==> config.mk <==
export PLATFORM = ihp-sg13g2
export DESIGN_NAME = bnn_layer_engine
export DESIGN_NICKNAME = d
export VERILOG_FILES = /design/src/rtl/bnn_pkg.sv /design/src/rtl/bnn_xnor_popcount.sv /design/src/rtl/bnn_layer_engine.sv
export SDC_FILE = /design/constraint.sdc
export NUM_CORES = 1
export LEC_CHECK = 0
export BUFFER_PORTS_ARGS = -buffer_cell sg13g2_buf_4
export CORE_UTILIZATION = 25
export CTS_CLUSTER_DIAMETER = 200
export DETAILED_ROUTE_END_ITERATION = 7
export PLACE_DENSITY = 0.48
export SLEW_MARGIN = 30
export SYNTH_ARGS = -nofsm -noshare
export SYNTH_HDL_FRONTEND = slang
export SYNTH_SLANG_ARGS = --single-unit
==> constraint.sdc <==
create_clock -name i_clk -period 2.9 [get_ports i_clk]
set_input_delay 0.58 -clock i_clk [delete_from_list [all_inputs] [get_ports i_clk]]
set_output_delay 0.58 -clock i_clk [all_outputs]
set_load 0.005 [all_outputs]
==> src/rtl/bnn_pkg.sv <==
// Shared types and helpers for the binarised layer engine and its memory models.
package bnn_pkg;

    typedef enum logic [2:0] {
        S_IDLE  = 3'd0,
        S_FETCH = 3'd1,
        S_ACT   = 3'd2,
        S_WRITE = 3'd3,
        S_DONE  = 3'd4
    } state_e;

    // Ceiling log2, usable in parameter expressions; clog2(1) == 0.
    function automatic int clog2(input int v);
        int r;
        r = 0;
        for (int x = v - 1; x > 0; x = x >> 1) r++;
        return r;
    endfunction

    localparam int DEF_LANES      = 8;
    localparam int DEF_W_ADDR_LEN = 20;
    localparam int DEF_X_ADDR_LEN = 10;

endpackage

==> src/rtl/bnn_xnor_popcount.sv <==
// Combinational LANES-wide XNOR, lane mask and popcount.
module bnn_xnor_popcount
    import bnn_pkg::*;
#(
    parameter int  LANES = DEF_LANES,
    localparam int PW    = clog2(LANES + 1)
) (
    input  logic [LANES-1:0] i_w,
    input  logic [LANES-1:0] i_x,
    input  logic [LANES-1:0] i_mask,
    output logic [PW-1:0]    o_cnt
);

    logic [LANES-1:0] w_match;
    assign w_match = ~(i_w ^ i_x) & i_mask;

    // Count matching lanes that fall inside the mask.
    always_comb begin
        o_cnt = '0;
        for (int i = 0; i < LANES; i++) o_cnt = o_cnt + PW'(w_match[i]);
    end

endmodule

==> src/rtl/bnn_layer_engine.sv <==
// One binarised layer: stream W/X words, XNOR-popcount per neuron,
// sign-activate, pack LANES bits per word and write back to a dst bank.
module bnn_layer_engine
    import bnn_pkg::*;
#(
    parameter int  LANES      = DEF_LANES,
    parameter int  N_IN_MAX   = 1024,
    parameter int  N_OUT_MAX  = 1024,
    parameter int  W_ADDR_LEN = DEF_W_ADDR_LEN,
    parameter int  X_ADDR_LEN = DEF_X_ADDR_LEN,
    parameter int  W_SEL_LEN  = 2,
    parameter int  X_SEL_LEN  = 2,
    localparam int CNT_W      = clog2(N_IN_MAX + 1),
    localparam int OUT_W      = clog2(N_OUT_MAX + 1),
    localparam int PW         = clog2(LANES + 1),
    localparam int LW         = (LANES > 1) ? clog2(LANES) : 1
) (
    input  logic                  i_clk,
    input  logic                  i_rst,
    input  logic                  i_en,
    input  logic                  i_start,
    input  logic [CNT_W-1:0]      i_cfg_n_in,
    input  logic [OUT_W-1:0]      i_cfg_n_out,
    input  logic [W_ADDR_LEN-1:0] i_cfg_w_base,
    input  logic [W_SEL_LEN-1:0]  i_cfg_w_sel,
    input  logic [X_SEL_LEN-1:0]  i_cfg_src_sel,
    input  logic [X_SEL_LEN-1:0]  i_cfg_dst_sel,
    output logic                  o_busy,
    output logic                  o_done,
    output logic                  o_err,
    output logic [W_ADDR_LEN-1:0] o_w_addr,
    output logic [W_SEL_LEN-1:0]  o_w_sel,
    output logic                  o_w_rq,
    input  logic [LANES-1:0]      i_w_data,
    output logic [X_ADDR_LEN-1:0] o_x_addr,
    output logic [X_SEL_LEN-1:0]  o_x_sel,
    output logic                  o_x_rq,
    input  logic [LANES-1:0]      i_x_data,
    output logic                  o_x_wq,
    output logic [LANES-1:0]      o_wx_write
);

    state_e                r_state, w_next;
    logic [CNT_W-1:0]      r_n_in, r_words, r_k, r_acc;
    logic [OUT_W-1:0]      r_n_out, r_j;
    logic [W_ADDR_LEN-1:0] r_wptr;
    logic [W_SEL_LEN-1:0]  r_w_sel;
    logic [X_SEL_LEN-1:0]  r_src, r_dst;
    logic [LANES-1:0]      r_mask, r_pack;
    logic                  r_err;

    logic [CNT_W-1:0]      w_words, w_acc_fin;
    logic [LW-1:0]         w_rem, w_lane;
    logic [LANES-1:0]      w_mask, w_pmask;
    logic [PW-1:0]         w_cnt;
    logic                  w_reject, w_last_k, w_last_j, w_word_full, w_bit;

    assign w_words  = CNT_W'(({1'b0, i_cfg_n_in} + (CNT_W+1)'(LANES - 1)) / (CNT_W+1)'(LANES));
    assign w_rem    = LW'(i_cfg_n_in % CNT_W'(LANES));
    assign w_reject = (i_cfg_n_in == '0) || (i_cfg_n_out == '0) ||
                      (i_cfg_n_in > CNT_W'(N_IN_MAX)) || (i_cfg_n_out > OUT_W'(N_OUT_MAX)) ||
                      (i_cfg_src_sel == i_cfg_dst_sel);

    // Last-word lane mask: a zero remainder means the last word is full.
    always_comb begin
        w_mask = '0;
        for (int i = 0; i < LANES; i++) w_mask[i] = (w_rem == '0) || (LW'(i) < w_rem);
    end

    assign w_last_k    = (r_k == r_words - CNT_W'(1));
    assign w_last_j    = (r_j == r_n_out - OUT_W'(1));
    assign w_lane      = LW'(r_j % OUT_W'(LANES));
    assign w_word_full = (w_lane == LW'(LANES - 1));
    // Only the word consumed in ACT is the last one of a neuron.
    assign w_pmask     = (r_state == S_ACT) ? r_mask : '1;

    bnn_xnor_popcount #(.LANES(LANES)) u_pop (
        .i_w    (i_w_data),
        .i_x    (i_x_data),
        .i_mask (w_pmask),
        .o_cnt  (w_cnt)
    );

    assign w_acc_fin = r_acc + CNT_W'(w_cnt);
    // Sign activation with ties firing: 2*acc >= n_in, one extra bit of headroom.
    assign w_bit     = ({w_acc_fin, 1'b0} >= {1'b0, r_n_in});

    // State register.
    always_ff @(posedge i_clk or negedge i_rst) begin
        if (!i_rst) r_state <= S_IDLE;
        else        r_state <= w_next;
    end

    // Next-state logic; en low always returns to IDLE.
    always_comb begin
        w_next = r_state;
        case (r_state)
            S_IDLE:  if (i_start) w_next = w_reject ? S_DONE : S_FETCH;
            S_FETCH: if (w_last_k) w_next = S_ACT;
            S_ACT:   w_next = (w_word_full || w_last_j) ? S_WRITE : S_FETCH;
            S_WRITE: w_next = w_last_j ? S_DONE : S_FETCH;
            S_DONE:  w_next = S_IDLE;
            default: w_next = S_IDLE;
        endcase
        if (!i_en) w_next = S_IDLE;
    end

    // Outputs decoded from state; strobes are additionally gated by en.
    always_comb begin
        o_busy     = 1'b0;
        o_done     = 1'b0;
        o_err      = 1'b0;
        o_w_addr   = '0;
        o_w_sel    = '0;
        o_w_rq     = 1'b0;
        o_x_addr   = '0;
        o_x_sel    = '0;
        o_x_rq     = 1'b0;
        o_x_wq     = 1'b0;
        o_wx_write = '0;
        case (r_state)
            S_FETCH: begin
                o_busy   = 1'b1;
                o_w_rq   = i_en;
                o_x_rq   = i_en;
                o_w_addr = r_wptr;
                o_w_sel  = r_w_sel;
                o_x_addr = X_ADDR_LEN'(r_k);
                o_x_sel  = r_src;
            end
            S_ACT:   o_busy = 1'b1;
            S_WRITE: begin
                o_busy     = 1'b1;
                o_x_wq     = i_en;
                o_x_addr   = X_ADDR_LEN'(r_j / OUT_W'(LANES));
                o_x_sel    = r_dst;
                o_wx_write = r_pack;
            end
            S_DONE: begin
                o_done = i_en;
                o_err  = i_en & r_err;
            end
            default: ;
        endcase
    end

    // Datapath: config latch, word/neuron counters, weight pointer, acc and pack.
    always_ff @(posedge i_clk or negedge i_rst) begin
        if (!i_rst) begin
            r_n_in  <= '0;
            r_n_out <= '0;
            r_words <= '0;
            r_mask  <= '0;
            r_wptr  <= '0;
            r_w_sel <= '0;
            r_src   <= '0;
            r_dst   <= '0;
            r_err   <= 1'b0;
            r_k     <= '0;
            r_j     <= '0;
            r_acc   <= '0;
            r_pack  <= '0;
        end else if (!i_en) begin
            r_k    <= '0;
            r_j    <= '0;
            r_acc  <= '0;
            r_pack <= '0;
        end else begin
            case (r_state)
                S_IDLE: if (i_start) begin
                    r_n_in  <= i_cfg_n_in;
                    r_n_out <= i_cfg_n_out;
                    r_words <= w_words;
                    r_mask  <= w_mask;
                    r_wptr  <= i_cfg_w_base;
                    r_w_sel <= i_cfg_w_sel;
                    r_src   <= i_cfg_src_sel;
                    r_dst   <= i_cfg_dst_sel;
                    r_err   <= w_reject;
                    r_k     <= '0;
                    r_j     <= '0;
                    r_acc   <= '0;
                    r_pack  <= '0;
                end
                S_FETCH: begin
                    // Word k-1 returns while word k is requested.
                    r_wptr <= r_wptr + W_ADDR_LEN'(1);
                    if (r_k != '0) r_acc <= w_acc_fin;
                    r_k <= w_last_k ? '0 : r_k + CNT_W'(1);
                end
                S_ACT: begin
                    r_pack[w_lane] <= w_bit;
                    r_acc          <= '0;
                    if (!(w_word_full || w_last_j)) r_j <= r_j + OUT_W'(1);
                end
                S_WRITE: begin
                    r_pack <= '0;
                    if (!w_last_j) r_j <= r_j + OUT_W'(1);
                end
                default: ;
            endcase
        end
    end

endmodule

== Word level (Yosys, flattened, before mapping) ==
Cells that the tools add are included.

* Register bits: 110
* Input port bits: 68
* Output and inout bits: 48
* Logic and storage cells: 125

* Add/subtract/negate cells: 14
* Order comparisons: 12
* Eq/ne operators: 17
* Multiplexer cells: 37
* Bitwise logic cells: 4
* Reduce and logical (&&, ||, !) cells: 27

{| class="wikitable"
|+ Operators with widths
! cell !! count
|-
| two-way mux 11 bit || 8
|-
| one-hot mux 11 bit (3 select lines) || 2
|-
| two-way mux 20 bit || 2
|-
| one-hot mux 20 bit (2 select lines) || 1
|-
| two-way mux 8 bit || 4
|-
| adder 4 x 1 -> 4 bit || 6
|-
| one-hot mux 8 bit (3 select lines) || 1
|-
| adder 11 x 1 -> 11 bit (second input constant) || 2
|-
| == test 11 bit || 2
|-
| greater-than comparator 11 bit (second input constant) || 2
|-
| zero test 11 bit || 2
|-
| one-hot mux 11 bit (2 select lines) || 1
|-
| adder 20 x 1 -> 20 bit (second input constant) || 1
|-
| one-hot mux 10 bit (2 select lines) || 1
|-
| two-way mux 3 bit || 5
|-
| inequality test 3 bit (second input constant) || 5
|-
| adder 11 x 3 -> 12 bit (second input constant) || 1
|-
| >= comparator 12 x 11 -> 1 bit || 1
|-
| logical OR 1 bit || 12
|-
| one-hot mux 3 bit (4 select lines) || 1
|-
| adder 11 x 4 -> 11 bit || 1
|-
| nonzero test 11 bit || 1
|-
| subtractor 11 x 1 -> 11 bit (second input constant) || 1
|-
| subtractor 9 x 1 -> 10 bit (second input constant) || 1
|-
| 29 further kinds || 47
|}

== Longest topological paths before layout ==
Gate-level depths: netlist of the first run.

* Word-level depth: 15
* Depth in mapped cells: 24
* Mapped depth without buffers: 15

== Cells and area by module ==
Synthesis of the first run repeated with hierarchy kept, for this count alone.

* Cells, all modules: 959
* Area, all modules: 13602.7 sq um

{| class="wikitable"
|+ Modules (own cells, without submodules)
! module !! instances !! cells each !! area an instance (sq um) !! sequential area each (sq um)
|-
| bnn_layer_engine || 1 || 900 || 12940.5 || 5388.8
|-
| bnn_xnor_popcount || 1 || 59 || 662.2 || 0.0
|}

== Least setup slack after synthesis of the first run ==
No wires, ideal clock.

* Path type: input to register
* From: input i_w_data[4]
* To: register r_pack[4]
* Setup time: 0.128 ns
* Arrival: 2.994 ns
* Required time: 2.772 ns
* Slack: -0.223 ns
* Stages: 21
* Buffers on the path: 6
* Cells stage by stage: xor2_1 a21oi_1 buf_4 xnor2_1 xnor2_1 buf_8 xnor2_1 o21ai_1 or3_1 a21o_2 buf_8 a21o_2 buf_8 and3_2 buf_4 mux2_1 nand4_1 nor4_2 a221oi_1 buf_4 o21ai_1

* Longest elaborated chain between the ends: 12

{| class="wikitable"
|+ RTL lines
! element !! RTL line !! text
|-
| start: declaration || bnn_layer_engine.sv:34 || <nowiki>input logic [LANES-1:0] i_w_data,</nowiki>
|-
| XOR 8 bit || bnn_xnor_popcount.sv:15 || <nowiki>assign w_match = ~(i_w ^ i_x) & i_mask;</nowiki>
|-
| NOT 8 bit || bnn_xnor_popcount.sv:15 ||
|-
| bitwise AND 8 bit || bnn_xnor_popcount.sv:15 ||
|-
| adder 4 x 1 -> 4 bit (4 in series) || bnn_xnor_popcount.sv:20 || <nowiki>for (int i = 0; i < LANES; i++) o_cnt = o_cnt + PW'(w_match[i]);</nowiki>
|-
| adder 11 x 4 -> 11 bit || bnn_layer_engine.sv:84 || <nowiki>assign w_acc_fin = r_acc + CNT_W'(w_cnt);</nowiki>
|-
| >= comparator 12 x 11 -> 1 bit || bnn_layer_engine.sv:86 || <nowiki>assign w_bit = ({w_acc_fin, 1'b0} >= {1'b0, r_n_in});</nowiki>
|-
| bitwise mux 8 bit || bnn_layer_engine.sv:192 || <nowiki>r_pack[w_lane] <= w_bit;</nowiki>
|-
| one-hot mux 8 bit (3 select lines) || bnn_layer_engine.sv:169 || <nowiki>case (r_state)</nowiki>
|-
| two-way mux 8 bit || bnn_layer_engine.sv:163 || <nowiki>end else if (!i_en) begin</nowiki>
|-
| end signal: indexed assignment || bnn_layer_engine.sv:192 ||
|-
| end: declaration || bnn_layer_engine.sv:49 || <nowiki>logic [LANES-1:0] r_mask, r_pack;</nowiki>
|}

No other way between the ends.
A chain may end at the register's enable or synchronous reset.

== Worst setup path in the final report of the first run ==
* From: input i_x_data[4]
* To: register r_pack[1]

* Longest elaborated chain between the ends: 12

{| class="wikitable"
|+ RTL lines
! element !! RTL line !! text
|-
| start: declaration || bnn_layer_engine.sv:38 || <nowiki>input logic [LANES-1:0] i_x_data,</nowiki>
|-
| XOR 8 bit || bnn_xnor_popcount.sv:15 ||
|-
| NOT 8 bit || bnn_xnor_popcount.sv:15 ||
|-
| bitwise AND 8 bit || bnn_xnor_popcount.sv:15 ||
|-
| adder 4 x 1 -> 4 bit (4 in series) || bnn_xnor_popcount.sv:20 ||
|-
| adder 11 x 4 -> 11 bit || bnn_layer_engine.sv:84 ||
|-
| >= comparator 12 x 11 -> 1 bit || bnn_layer_engine.sv:86 ||
|-
| bitwise mux 8 bit || bnn_layer_engine.sv:192 ||
|-
| one-hot mux 8 bit (3 select lines) || bnn_layer_engine.sv:169 ||
|-
| two-way mux 8 bit || bnn_layer_engine.sv:163 ||
|}

No other way between the ends.

==> results of run 1 <==
per-stage QoR:
step	setup TNS, ns	utilization	hold slack, ns
2_1_floorplan	-1.265	-	0.2614
3_3_place_gp	-3.012	0.2891	0.2753
3_5_place_dp	-3.195	0.2891	0.2764
4_1_cts	0	0.3047	0.2853
5_1_grt	-1.608	0.3081	0.3070
6_report	-0.02365	0.3081	0.2833
state kept, by name (all words and copies together), names as in the netlist, 8 cells and up:
name / count
r_words: 9
r_acc: 11
r_j: 11
r_mask: 8
r_k: 11
r_n_out: 11
r_pack: 8
r_wptr: 20
r_n_in: 11
routing by layer:
metal,vias up,track usage
Metal1,4113,-
Metal2,3483,0.1458
Metal3,55,0.09467
Metal4,0,0
Metal5,-,0
layout make-up:
type,count,area (um^2)
Inverter,57,310.3
Fill cell,3905,39630
Multi-Input combinational cell,781,7991
Clock buffer,17,749.3
Clock inverter,2,10.89
Timing Repair Buffer,301,3190
Sequential cell,110,5391
cells in the final DEF (no fill, tap or decap), types with 6 or more instances in the layout:
cell      instances
a21oi_2           9
and4_1            7
a221oi_1         15
buf_8             8
nor3_1           20
a21o_1           21
dfrbpq_1        109
buf_16           16
mux2_1           32
buf_4           118
buf_2            19
nor4_2            6
xor2_1           30
nor2_1           92
nand3_1          35
and3_1           11
a22oi_1          33
inv_1            59
nor4_1           16
o21ai_1         128
and2_1           44
nand3b_1          9
buf_1           157
nor2b_1          17
nand2_1          99
nand2b_1         20
a21oi_1          60
nand4_1          21
xnor2_1          37
cell families (layout without fill, tap and decap cells):
family                 after synthesis  in the layout
AND/OR/NAND/NOR                    413            413
AO/OA/AOI/OAI                      269            269
buffers and inverters              165            377
flip-flops                         110            110
XOR/XNOR                            67             67
multiplexers                        32             32
power breakdown:
group          switching (mW)  total, mW  internal (mW)
logic                   0.700       1.33          0.630
clock network           0.435       1.27          0.828
registers               0.169       2.60           2.43
total                    1.30       5.19           3.89
critical path, cell delays in order:
cell      delay [ns]
buf_4           0.07
xor2_1          0.12
a21oi_2         0.06
buf_2           0.12
buf_1           0.10
nor4_1          0.18
a21o_1          0.11
a21oi_1         0.11
a21o_2          0.19
a221oi_1        0.15
buf_2           0.13
xor2_1          0.14
xnor2_1         0.16
a221oi_1        0.10
a221oi_1        0.25
nor4_2          0.10
a221oi_1        0.17
buf_4           0.18
o21ai_1         0.06
what timing repair did:
action	in CTS	in global routing
pin swaps	12	25
setup buffers	12	10
resized for setup	6	19
setup endpoints to repair	8	8
worst paths after layout:
path	startpoint	end	slack (ns)	cells past startpoint
min in group asynchronous	i_rst	r_j[0]	0.50	1
worst max register to register	r_state[1]	r_pack[1]	0.05	19
worst min register to register	r_pack[3]	r_pack[3]	0.28	2
worst min-delay path	r_pack[3]	r_pack[3]	0.28	2
worst max-delay path	i_x_data[4]	r_pack[1]	-0.007	19
max in group asynchronous	i_rst	r_acc[5]	1.64	4
==> results.cfg, run 1 <==
[run_status]
status = finished, violations left
failed_checks = max-fanout violations, negative setup slack

[logic_synthesis]
yosysWarnings = 1
synth-simple-area-share = 0.2509
synthMuxAreaShare = 0.03995
syn_area_um2 = 14540
yosysMostFrequentCell = o21ai_1
synth_top_cell_area_share = 0.3708
synth.ff_latch_count = 110
synth_ff_type = dfrbpq_1
syn_nets = 1124
synth.avg_cell_area_um2 = 13.76
synth_cells = 1056
synth_area_leader_cell = dfrbpq_1
synthTopCellsByCount = o21ai_1 (128), dfrbpq_1 (110), nand2_1 (99)
synth.area.top_cells = dfrbpq_1 (37%), o21ai_1 (8.0%), nand2_1 (4.9%)
ys_types = 37
ys_seq_area_frac = 0.3708
synth_comb_area_leader = simple AND/OR/NAND/NOR gates
synth-compound-area-share = 0.1857
synth_xor_area_frac = 0.06691

[timing]
setup-violations-final = 7
hold_viol_final = 0
slew_headroom = 0.8260
min_period_ns = 2.907
tightest_slew_ns = 0.4362
slew_violations = 0
rsz0062_at_grt = yes
fin_crit_sh = 1.003
fmax_mhz = 344.0
drv_fanout = 1
fin_skew_ns = 0.008531
worst_slack_ns = -0.007394

[setup_path]
setup.worst_path.class = in -> reg
cp_max_fo = 8
critical_path_arrival_ns = 3.09
critPathCaptureType = flop
start_kind = input port
cp.required_ns = 3.08

[die]
rows = 63
initial_core_util = 0.2538
fp.dieH_um = 276.1
io_pins = 116
chipWidth_um = 276.1
design.core.area_um2 = 57270
die-area_um2 = 76250
num_tap_cells = 0

[place]
io_buffers = 115
gp_congestion = 0.5170
place.detailed.instances = 1227
dp_slack_ns = -0.3994
post-dp-hpwl_um = 27400
placed_area_um2 = 16550

[clock_network]
htreeDepth = 4
clockBufferDepth = 2
cts_tree = done
cts_buffers = 17
cts_num_sinks = 110
clkSlewWorstSetupHoldPaths_ns = 0.03
clockRootBuffer = buf_8
cts_hold_buffers = 0
clkLatencyLatePin_ns = 0.31

[detailed_routing]
drt_iter0_drc = 292
vias = 7651
wirelength_metal2_um = 18550
routed_wl_um = 33800
topRoutingLayerUsed = Metal4
wire_per_inst_um = 26.65
viasPerCell = 6.034
ant_nets = 0
wl_metal3_um = 15040
wl_metal4_um = 209
dr.pass1.iters = 4
drc_errors = 0

[power]
power.total_mw = 5.194
leakagePower_nw = 2562
power.density_nw_per_um2 = 294.4
ir_drop_mv = 3.544

[flow_run]
drv_cap = 0

[layout]
area_growth_pct = 21.37
drive_gt1_frac = 0.1483
fin_cells = 1268
final_nets = 1336
fin_area_um2 = 17640
num_antenna_cells = 0

[global_routing]
grt-ovfl-total = 0
antenna_found_initial = 0
grt_max_degree = 17
grt_pass1_wl_um = 52900
grt_util_all_layers = 0.05886
first_global_vias = 7986

[min_path]
hp-class = reg -> reg
Note: power is estimated with default switching activity, not from simulation.
==> run 2, diff against run 1 <==
--- a/config.mk
+++ b/config.mk
@@ -13,4 +13,5 @@
 export SLEW_MARGIN = 30
 export SYNTH_ARGS = -nofsm -noshare
 export SYNTH_HDL_FRONTEND = slang
+export SYNTH_HIERARCHICAL = 1
 export SYNTH_SLANG_ARGS = --single-unit
==> run 2 against run 1 <==
The run still ends with max-fanout violations, negative setup slack unresolved. Global-route usage down 0.21 points. Core utilization down 0.12 points. Count of clock-buffer cells in the layout is the same. Largest power group unchanged. Clock skew down 0.00082 ns. Combinational power decreased by 36%. Clock power hardly changed.
==> results.cfg, run 2 <==
[run_status]
status = finished, violations left
failed_checks = max-fanout violations, negative setup slack

[place]
post-dp-hpwl_um = 24670
place.detailed.instances = 1106
io_buffers = 115
gp_congestion = 0.5117

[logic_synthesis]
synth_area_leader_cell = dfrbpq_1
synth.avg_cell_area_um2 = 14.19
synth.ff_latch_count = 110
synthTopCellsByCount = o21ai_1 (127), dfrbpq_1 (110), nand2_1 (87)
synth_cells = 959
yosysMostFrequentCell = o21ai_1
synth_top_cell_area_share = 0.3962
syn_nets = 1027
synth_ff_type = dfrbpq_1
ys_seq_area_frac = 0.3962
synth.area.top_cells = dfrbpq_1 (40%), o21ai_1 (8.5%), nand2_1 (4.6%)
yosysWarnings = 4
syn_area_um2 = 13600
ys_types = 36

[detailed_routing]
vias = 6950
drc_errors = 0
routed_wl_um = 30680
drt_iter0_drc = 252
viasPerCell = 6.080
wire_per_inst_um = 26.84
ant_nets = 0
dr.pass1.iters = 4

[setup_path]
setup.worst_path.class = reg -> reg
start_kind = flop
critical_path_arrival_ns = 3.13
critPathCaptureType = flop
cp_max_fo = 8
cp.required_ns = 3.08

[power]
power.density_nw_per_um2 = 279.8
power.total_mw = 4.609
ir_drop_mv = 5.038
leakagePower_nw = 2408

[timing]
slew_headroom = 0.8134
fin_crit_sh = 1.017
fmax_mhz = 339.1
drv_fanout = 1
hold_viol_final = 0
min_period_ns = 2.949
rsz0062_at_grt = yes
tightest_slew_ns = 0.4679
fin_skew_ns = 0.007708
slew_violations = 0
worst_slack_ns = -0.04883
setup-violations-final = 9

[layout]
regMostFlops = r_wptr
layout_commonest_cell = o21ai_1
final_nets = 1211
largest_register_ffs = 20
drive_gt1_frac = 0.1662
num_antenna_cells = 0
mostFrequentLayoutCells = o21ai_1 (127), buf_4 (118), buf_1 (116), dfrbpq_1 (110), nand2_1 (81)
fin_cells = 1143
area_growth_pct = 21.07

[die]
rows = 61
initial_core_util = 0.2534
chipWidth_um = 268.3
design.core.area_um2 = 53680
num_tap_cells = 0
io_pins = 116
die-area_um2 = 71970
fp.dieH_um = 268.3

[clock_network]
cts_hold_buffers = 0
htreeDepth = 4
cts_buffers = 17
cts_tree = done
clockBufferDepth = 2
clkSlewWorstSetupHoldPaths_ns = 0.03
clkLatencyLatePin_ns = 0.30
cts_num_sinks = 110
clockRootBuffer = buf_8

[global_routing]
antenna_found_initial = 0
first_global_vias = 7303
grt-ovfl-total = 0
grt_pass1_wl_um = 48380
grt_max_degree = 17
grt_util_all_layers = 0.05676

[min_path]
hp-class = reg -> reg

[flow_run]
drv_cap = 0
==> run 2: cell types whose count changed after synthesis, moves of 10 or more <==
cell / before / now
xor2_1: 30 / 16
nor4_1: 21 / 11
a21oi_1: 64 / 54
nand2b_1: 20 / 32
a22oi_1: 33 / 44
nand2_1: 99 / 87
nand4_1: 21 / 10
nor2_1: 93 / 62
buf_1: 90 / 61
==> run 2: logic make-up after synthesis <==
kind of cell / share of synthesized area
simple gates: 0.2360
xor+xnor: 0.06082
buf+inv: 0.07843
mux: 0.04135
compound gates: 0.1873
flops: 0.3962
==> run 2: metal layers <==
layer,part of all wire,GRT usage,routed length (um)
Metal2,0.53,0.1371,16200
Metal3,0.45,0.09406,13910
Metal4,0.018,0.00005973,564
Metal5,0,0,0
==> run 2: worst paths after layout <==
kind | slack (ns) | startpoint | endpoint | cells past startpoint
min in group asynchronous | 0.66 | i_rst | r_n_in[4] | 2
worst max register to register | -0.05 | r_state[1] | r_pack[2] | 23
max in group asynchronous | 1.66 | i_rst | r_j[0] | 4
worst min register to register | 0.28 | r_mask[0] | r_mask[0] | 1
worst min-delay path | 0.28 | r_mask[0] | r_mask[0] | 1
worst max-delay path | -0.05 | r_state[1] | r_pack[2] | 23
==> run 2: power by group <==
group	total, mW	switching [mW]	internal [mW]
clock network	1.28	0.448	0.828
logic	0.854	0.429	0.425
registers	2.48	0.143	2.33
==> run 2: critical path, stage by stage (launching register included) <==
cell and delay, ns:
dfrbpq_1 0.18, nor2b_2 0.11, and2_2 0.19, nand2b_2 0.08, buf_2 0.09, buf_2 0.08
a22oi_1 0.12, a21oi_2 0.06, a21oi_2 0.06, o21ai_1 0.07, buf_2 0.10, nor4_2 0.13
or3_1 0.11, and3_2 0.18, nand2_2 0.06, a221oi_1 0.20, a221oi_1 0.16, buf_4 0.14
nor3_2 0.12, buf_2 0.13, nand2_2 0.06, a221oi_1 0.16, buf_4 0.16, o21ai_1 0.07
==> run 2: repair_timing <==
item / 4_1_cts / 5_1_grt
gates resized for setup: 15 / 26
pin swaps: 22 / 29
endpoints found under the setup margin: 13 / 15
hold endpoints to repair: 0 / 0
setup buffers: 12 / 9
==> run 2: cell type report <==
class                   instances  area, um^2
clock buffers                  17       749.3
fillers                      3630       37210
flip-flops and latches        110        5389
inverters                      63       346.6
multi-input cells             701        7232
repair buffers                250        2743
clock inverters                 2       10.89
==> run 2: metrics by stage <==
stage | setup slack, ns | util | setup TNS [ns] | hold WS (ns) | cell area, um^2
after floorplan | 0.0007121 | - | 0 | 0.2604 | 13610
after global routing | -0.2977 | 0.3068 | -3.129 | 0.2995 | 16470
after detailed placement | -0.3036 | 0.2874 | -2.954 | 0.2760 | 15430
after global placement | -0.2150 | 0.2874 | -1.950 | 0.2733 | 15430
final | -0.04883 | 0.3068 | -0.3415 | 0.2806 | 16470
after CTS | -0.08964 | 0.3041 | -0.7547 | 0.2820 | 16320
==> run 3, diff against run 2 <==
--- a/config.mk
+++ b/config.mk
@@ -6,10 +6,11 @@
 export NUM_CORES = 1
 export LEC_CHECK = 0
 export BUFFER_PORTS_ARGS = -buffer_cell sg13g2_buf_4
-export CORE_UTILIZATION = 25
+export CORE_ASPECT_RATIO = 1.4
+export CORE_UTILIZATION = 40
 export CTS_CLUSTER_DIAMETER = 200
 export DETAILED_ROUTE_END_ITERATION = 7
-export PLACE_DENSITY = 0.48
+export PLACE_DENSITY = 0.68
 export SLEW_MARGIN = 30
 export SYNTH_ARGS = -nofsm -noshare
 export SYNTH_HDL_FRONTEND = slang
==> run 3 against run 2 <==
Sequential cell count stayed put. Largest power group unchanged. Final cell count fell by 0.61%. The run still ends with max-fanout violations, negative setup slack unresolved. Worst setup slack worse by 0.025 ns.
==> results.cfg, run 3 (synthesized netlist as in run 2, its figures left out) <==
[run_status]
status = finished, violations left
failed_checks = max-fanout violations, negative setup slack

[timing]
rsz0062_at_grt = yes
fin_crit_sh = 1.026
tightest_slew_ns = 0.3681
hold_ws_ns = 0.2825
slew_violations = 0
setup-violations-final = 8
hold_viol_final = 0
worst_slack_ns = -0.07424
fin_skew_ns = 0.003424
drv_fanout = 1
fmax_mhz = 336.2
min_period_ns = 2.974
slew_headroom = 0.8532

[layout]
largest_register_ffs = 20
drive_gt1_frac = 0.1470
final_nets = 1204
num_antenna_cells = 0
regMostFlops = r_wptr
nFillCells = 2002
mostFrequentLayoutCells = o21ai_1 (127), buf_1 (117), buf_4 (116), dfrbpq_1 (110), nand2_1 (86)
final_util = 0.4872
fin_cells = 1136
area_growth_pct = 20.01
layout_commonest_cell = o21ai_1

[die]
chipWidth_um = 190.9
rows = 57
die-area_um2 = 48330
design.core.area_um2 = 33510
fp.dieH_um = 253.2
io_pins = 116
num_tap_cells = 0
initial_core_util = 0.4060

[place]
io_buffers = 115
place.detailed.instances = 1104
post-dp-hpwl_um = 22890
gp_congestion = 0.5465
dp_slack_ns = -0.2149

[power]
p_sw_frac = 0.2176
p_switching_uw = 997.5
p_comb_frac = 0.186
p_int_mw = 3.586
leakagePower_nw = 1168
seqPwrFrac = 0.540
clkPwrFrac = 0.274
power.density_nw_per_um2 = 280.8
ir_drop_mv = 3.155

[setup_path]
r2r_end = r_pack[2]
cp_max_fo = 8
regToRegSetupSlack_ns = -0.07
r2r_start = r_state[1]
critPathCaptureType = flop
path_cells = nor2b_2 > and2_2 > nand2_1 > a221oi_1 > or3_2 > nand2_2 > xnor2_1 > buf_1 > nor2_2 > or3_1 > and3_2 > nand2_2 > a221oi_1 > buf_1 > buf_1 > xnor2_1 > xnor2_1 > o21ai_1 > nand4_1 > a221oi_1 > buf_2 > o21ai_1
r2r_cells = 22
setup.worst_path.class = reg -> reg
slowest_delay_ns = 0.20
crit_slowest_cell = a221oi_1
critical_path_arrival_ns = 3.15
start_kind = flop
cp.required_ns = 3.08

[clock_network]
clkSlewWorstSetupHoldPaths_ns = 0.03
cts_buffers = 17
htreeDepth = 4
clockRootBuffer = buf_8
cts_num_sinks = 110
cts_tree = done
clkLatencyLatePin_ns = 0.30
clockBufferDepth = 2

[global_routing]
antenna_found_initial = 0
grt-ovfl-total = 0
grt_max_degree = 17
grt_util_all_layers = 0.07826
grt_pass1_wl_um = 44240
first_global_vias = 6845

[min_path]
holdPathEnd = r_mask[7]
hp-class = reg -> reg
hp-start = r_mask[7]
hold_depth = 2

[detailed_routing]
drt_iter0_drc = 428
vias = 6915
dr.pass1.iters = 5
drc_errors = 0
ant_nets = 0
routed_wl_um = 28180
viasPerCell = 6.087
wire_per_inst_um = 24.81

[flow_run]
drv_cap = 0
==> run 3: worst max path at each step <==
stage	startpoint	to	slack, ns
floorplan	i_w_data[6]	r_pack[0]	0.0007
global placement	i_w_data[1]	r_pack[6]	-0.11
detailed placement	i_w_data[6]	r_pack[3]	-0.21
CTS	r_state[1]	r_pack[3]	0.002
global route	r_state[1]	r_pack[2]	-0.30
finish	r_state[1]	r_pack[2]	-0.07
==> run 3: worst max-delay path, delay by kind of cell, from the launching register on <==
family | cells | cell delay, ns
AND/OR/NAND/NOR | 10 | 1.14
buffers and inverters | 4 | 0.46
flip-flops | 1 | 0.18
XOR/XNOR | 3 | 0.39
AO/OA/AOI/OAI | 5 | 0.70
==> run 3: layout make-up <==
cell class	instances	area, um^2	share of cell area
Sequential cell	110	5389	0.3301
Clock buffer	17	749.3	0.04590
Multi-Input combinational cell	701	7181	0.4399
Inverter	63	342.9	0.02100
Clock inverter	2	10.89	0.0006668
Timing Repair Buffer	243	2653	0.1625
==> run 3: metrics by stage <==
| stage | power, mW | TNS [ns] | instance area, um^2 |
|---|---|---|---|
| after floorplan | 3.041 | 0 | 13610 |
| after global placement | 3.285 | -0.8406 | 15420 |
| after detailed placement | 3.306 | -1.836 | 15420 |
| after CTS | 4.576 | 0 | 16200 |
| after global routing | 4.793 | -2.705 | 16330 |
| final | 4.585 | -0.5573 | 16330 |
==> run 3: power groups by stage <==
stage / Combinational [mW] / Sequential [mW] / Clock, mW
after detailed placement: 0.811 / 2.50 / 0
final: 0.854 / 2.48 / 1.26
after CTS: 0.816 / 2.48 / 1.28
after global placement: 0.795 / 2.49 / 0
after global routing: 0.951 / 2.50 / 1.34
after floorplan: 0.617 / 2.42 / 0
==> run 3: metal layers <==
layer   global-route usage  wire (um)  vias to the layer above
Metal1                   -          -                     3715
Metal2              0.1980      15090                     3036
Metal3              0.1170      11720                      162
Metal4            0.006411       1372                        2
Metal5                   0          1                        -
==> run 3: what timing repair did <==
item                       in CTS  in global routing
setup buffers                   1                 12
hold buffers                    0                  0
hold endpoints to repair        0                  0
pin swaps                       3                 28
setup endpoints to repair       8                 12
resized for setup               4                  9
